[src/rtl/ascon_pkg.sv]
// Shared Ascon state type and p_L rotation constants for the linear diffusion layer.
package ascon_pkg;

  localparam int unsigned WORD_W    = 64;
  localparam int unsigned NUM_WORDS = 5;

  // Word i lives at index i (x0..x4).
  typedef logic [NUM_WORDS-1:0][WORD_W-1:0] ascon_state_t;

  localparam int unsigned ROT_A [NUM_WORDS] = '{19, 61, 1, 10, 7};
  localparam int unsigned ROT_B [NUM_WORDS] = '{28, 39, 6, 17, 41};

endpackage

[src/rtl/linear_diffusion_sigma.sv]
// Ascon per-word Sigma: x ^ ROR(x, ROT_A) ^ ROR(x, ROT_B). Pure wiring plus XOR.
module linear_diffusion_sigma
  import ascon_pkg::*;
#(
  parameter int unsigned ROT_A = 1,
  parameter int unsigned ROT_B = 2
) (
  input  logic [WORD_W-1:0] i_word,
  output logic [WORD_W-1:0] o_word
);

  logic [WORD_W-1:0] w_rot_a;
  logic [WORD_W-1:0] w_rot_b;

  assign w_rot_a = (i_word >> ROT_A) | (i_word << (WORD_W - ROT_A));
  assign w_rot_b = (i_word >> ROT_B) | (i_word << (WORD_W - ROT_B));
  assign o_word  = i_word ^ w_rot_a ^ w_rot_b;

endmodule

[src/rtl/linear_diffusion_layer.sv]
// Ascon p_L linear diffusion layer. Combinational by default; define
// LINEAR_DIFFUSION_OUTPUT_REG_EN for a 1-cycle registered output stage.
module linear_diffusion_layer
  import ascon_pkg::*;
(
  input  logic         clk_i,
  input  logic         rst_i,
  input  logic         valid_i,
  input  ascon_state_t state_array_i,
  output logic         valid_o,
  output ascon_state_t state_array_o
);

  ascon_state_t w_state;

  for (genvar g = 0; g < NUM_WORDS; g++) begin : g_sigma
    linear_diffusion_sigma #(
      .ROT_A (ROT_A[g]),
      .ROT_B (ROT_B[g])
    ) u_sigma (
      .i_word (state_array_i[g]),
      .o_word (w_state[g])
    );
  end

`ifdef LINEAR_DIFFUSION_OUTPUT_REG_EN
  ascon_state_t r_state;
  logic         r_valid;

  // Data only loads on valid so the output holds between results.
  always_ff @(posedge clk_i) begin
    if (rst_i) begin
      r_state <= '0;
      r_valid <= 1'b0;
    end else begin
      r_valid <= valid_i;
      if (valid_i) begin
        r_state <= w_state;
      end
    end
  end

  assign state_array_o = r_state;
  assign valid_o       = r_valid;
`else
  logic w_unused;

  assign w_unused      = clk_i | rst_i;
  assign state_array_o = w_state;
  assign valid_o       = valid_i;
`endif

endmodule

[config.mk]
export PLATFORM = ihp-sg13g2
export DESIGN_NAME = linear_diffusion_layer
export DESIGN_NICKNAME = d
export VERILOG_FILES = /design/src/rtl/ascon_pkg.sv /design/src/rtl/linear_diffusion_sigma.sv /design/src/rtl/linear_diffusion_layer.sv
export SDC_FILE = /design/constraint.sdc
export NUM_CORES = 1
export LEC_CHECK = 0
export ABC_AREA = 1
export BUFFER_PORTS_ARGS = -buffer_cell sg13g2_buf_2
export CAP_MARGIN = 15
export CORE_MARGIN = 22
export CORE_UTILIZATION = 55
export DETAILED_ROUTE_END_ITERATION = 16
export PLACE_DENSITY = 0.8
export SLEW_MARGIN = 10
export SYNTH_ARGS = -nofsm -noshare
export SYNTH_HDL_FRONTEND = slang
export SYNTH_SLANG_ARGS = --single-unit
export TNS_END_PERCENT = 5
[constraint.sdc]
create_clock -name vclk -period 0.8
set_clock_uncertainty 0.15 [all_clocks]
set_input_delay 0.12 -clock vclk [all_inputs]
set_output_delay 0.12 -clock vclk [all_outputs]
set_load 0.1 [all_outputs]
==> summary.txt <==
Timing
  – Max-fanout violation count: 0
  – Slew at the pin with the worst max-slew slack: 0.158 ns
  – Final setup viols: 255
  – Final Max Slew Viols: 0
  – PnR worst setup slack: -0.109 ns
  – Setup TNS: -7.06 ns
  – Relative slew slack: 0.937
  – Final min period: 0.909 ns
  – Final Cycle Share: 1.14
  – Max Freq: 1100 MHz
  – Hold Vio Cnt, Final: 0
  – Final hold slack: 0.0904 ns
  – RSZ-0062 raised after global routing: yes

Power and ir drop
  – Cell-internal power: 0.00982 W
  – Top Consumer: combinational logic
  – Max VDD drop: 5.46 mV
  – Comb group: 0.0214 W
  – Flop pwr share: 0
  – Comb power frac: 1.000
  – NetSw: 0.0116 W
  – Pwr Density: 434 mW/mm^2
  – Seq. pwr: 0 W
  – Switch share: 0.541
  – P_leak: 2020 nW

Place
  – Detail Placement HPWL: 78.8 mm
  – Placed insts: 3097
  – Routability congestion estimate: 0.639
  – Post-placement cell area: 0.0436 mm^2
  – I/O Buffers: 640
  – Pre-CTS setup slack: -0.161 ns

Global routing
  – Tot GR Track Use: 0.137
  – Metal2 Resource Use GR: 0.364
  – Grt peak-use layer: Metal2
  – Vias in the first global route: 17329
  – Largest net degree at the start of global routing: 8
  – Congestion Overflow GR: 0
  – Antenna violations before repair: 0
  – First-pass GRT wire length: 145 mm
  – GR Util Metal4: 0.0148
  – Metal3 Track Usage GR: 0.190

Final layout
  – Final Cell Area: 0.0493 mm^2
  – Area of the multi-input gates: 0.0202 mm^2
  – Most frequent cells in the layout: nand2_2, buf_16, nand2_1
  – Fin nets: 3427
  – Area delta synth->final: 32.5%
  – CLK BUF: 0
  – Post-Layout Cell Count: 3102
  – Ant diodes: 0
  – Register area: 0 um^2
  – Fill cell count: 2398
  – Most common cell after layout, fill and taps aside: nand2_2
  – Seq cells: 0
  – Share of layout cells above drive strength 1: 0.623

Synthesis
  – Avg Inst Size Synth: 14.7 um^2
  – Cells after Synth: 2534
  – Register area share after synthesis: 0
  – Cell Area, Synth: 0.0372 mm^2
  – Yosys cell types: 10
  – Syn Nets: 2857
  – Syn. warnings: 0

Worst setup path
  – Crit path arrival time: 0.64 ns
  – Critical Path Sink Type: primary output
  – Worst setup SP type: input port
  – Data required, critical path: 0.53 ns
  – Worst setup path class: in2out
  – CP max FO: 7

Status
  – Failing checks: setup timing
  – Status: finished with violations

Die
  – Initial Util: 0.557
  – Die area: 0.0924 mm^2
  – Tapcell Cnt: 0
  – Core ar.: 0.0667 mm^2
  – # rows: 68
  – Io pins: 644
  – DIE WIDTH: 304 um
  – Die Height: 304 um

Route
  – DRC: 0
  – TritonRoute pass-1 iters: 5
  – Antenna-violating nets left: 0
  – DR vias/cell: 6.11
  – Total number of vias: 18948
  – Avg WL per Cell: 36.5 um
  – WL final: 113 mm
  – Iter 0 DRT Violations: 1941

Min path
  – Min-Delay Path Class: in2out

Run
  – Max capacitance violation total: 0

Clock network
  – Hold buffer count at CTS: 0
==> cells in the mapped netlist <==
| cell | n | area share |
|---|---|---|
| nand2_2 | 902 | 0.26 |
| inv_1 | 27 | 0.0040 |
| nand2_1 | 378 | 0.074 |
| buf_16 | 261 | 0.32 |
| buf_1 | 1 | 0.00020 |
| nand3_1 | 320 | 0.078 |
| inv_8 | 158 | 0.077 |
| inv_4 | 135 | 0.040 |
| xnor2_1 | 320 | 0.12 |
| buf_8 | 32 | 0.020 |
==> critical path, stage by stage <==
cell and delay, ns:
buf_4 0.11, xnor2_1 0.15, nand2_2 0.09, nand2_2 0.06, buf_16 0.10
==> cell families after synthesis <==
logic type    Yosys count  synth area share
buf+inv               614             0.459
xor+xnor              320             0.125
simple gates         1600             0.416
==> per-layer routing <==
| layer | share of wire | vias to the layer above | wire length, um |
|---|---|---|---|
| Metal1 | - | 8586 | - |
| Metal2 | 0.51 | 8931 | 58200 |
| Metal3 | 0.38 | 1385 | 42500 |
| Metal4 | 0.11 | 46 | 12300 |
| Metal5 | 0.0029 | - | 329 |
==> through the flow <==
stage          total power, W  utilization
2_1_floorplan          0.0129            -
6_report               0.0214        0.738
3_3_place_gp           0.0193        0.654
5_1_grt                0.0220        0.738
4_1_cts                0.0205        0.710
3_5_place_dp           0.0196        0.654
==> final timing paths <==
path | start | to | slack, ns | depth (start not counted)
setup / recovery | state_array_i[83] | state_array_o[86] | -0.11 | 5
hold / removal | valid_i | valid_o | 0.09 | 0
==> power groups by stage <==
stage	sequential [W]	combinational, W	clock (W)
2_1_floorplan	0	0.0129	0
3_3_place_gp	0	0.0193	0
3_5_place_dp	0	0.0196	0
4_1_cts	0	0.0205	0
5_1_grt	0	0.0220	0
==> what timing repair did <==
action | in CTS | in global routing
setup endpoints to repair | 320 | 320
setup buffers | 0 | 5
pin swaps | 293 | 240
gates resized for setup | 499 | 170
==> layout make-up <==
type	instances	area share
Multi-Input combinational cell	1920	0.410
Inverter	320	0.0943
Timing Repair Buffer	862	0.496
(Power assumes the default switching activity.)
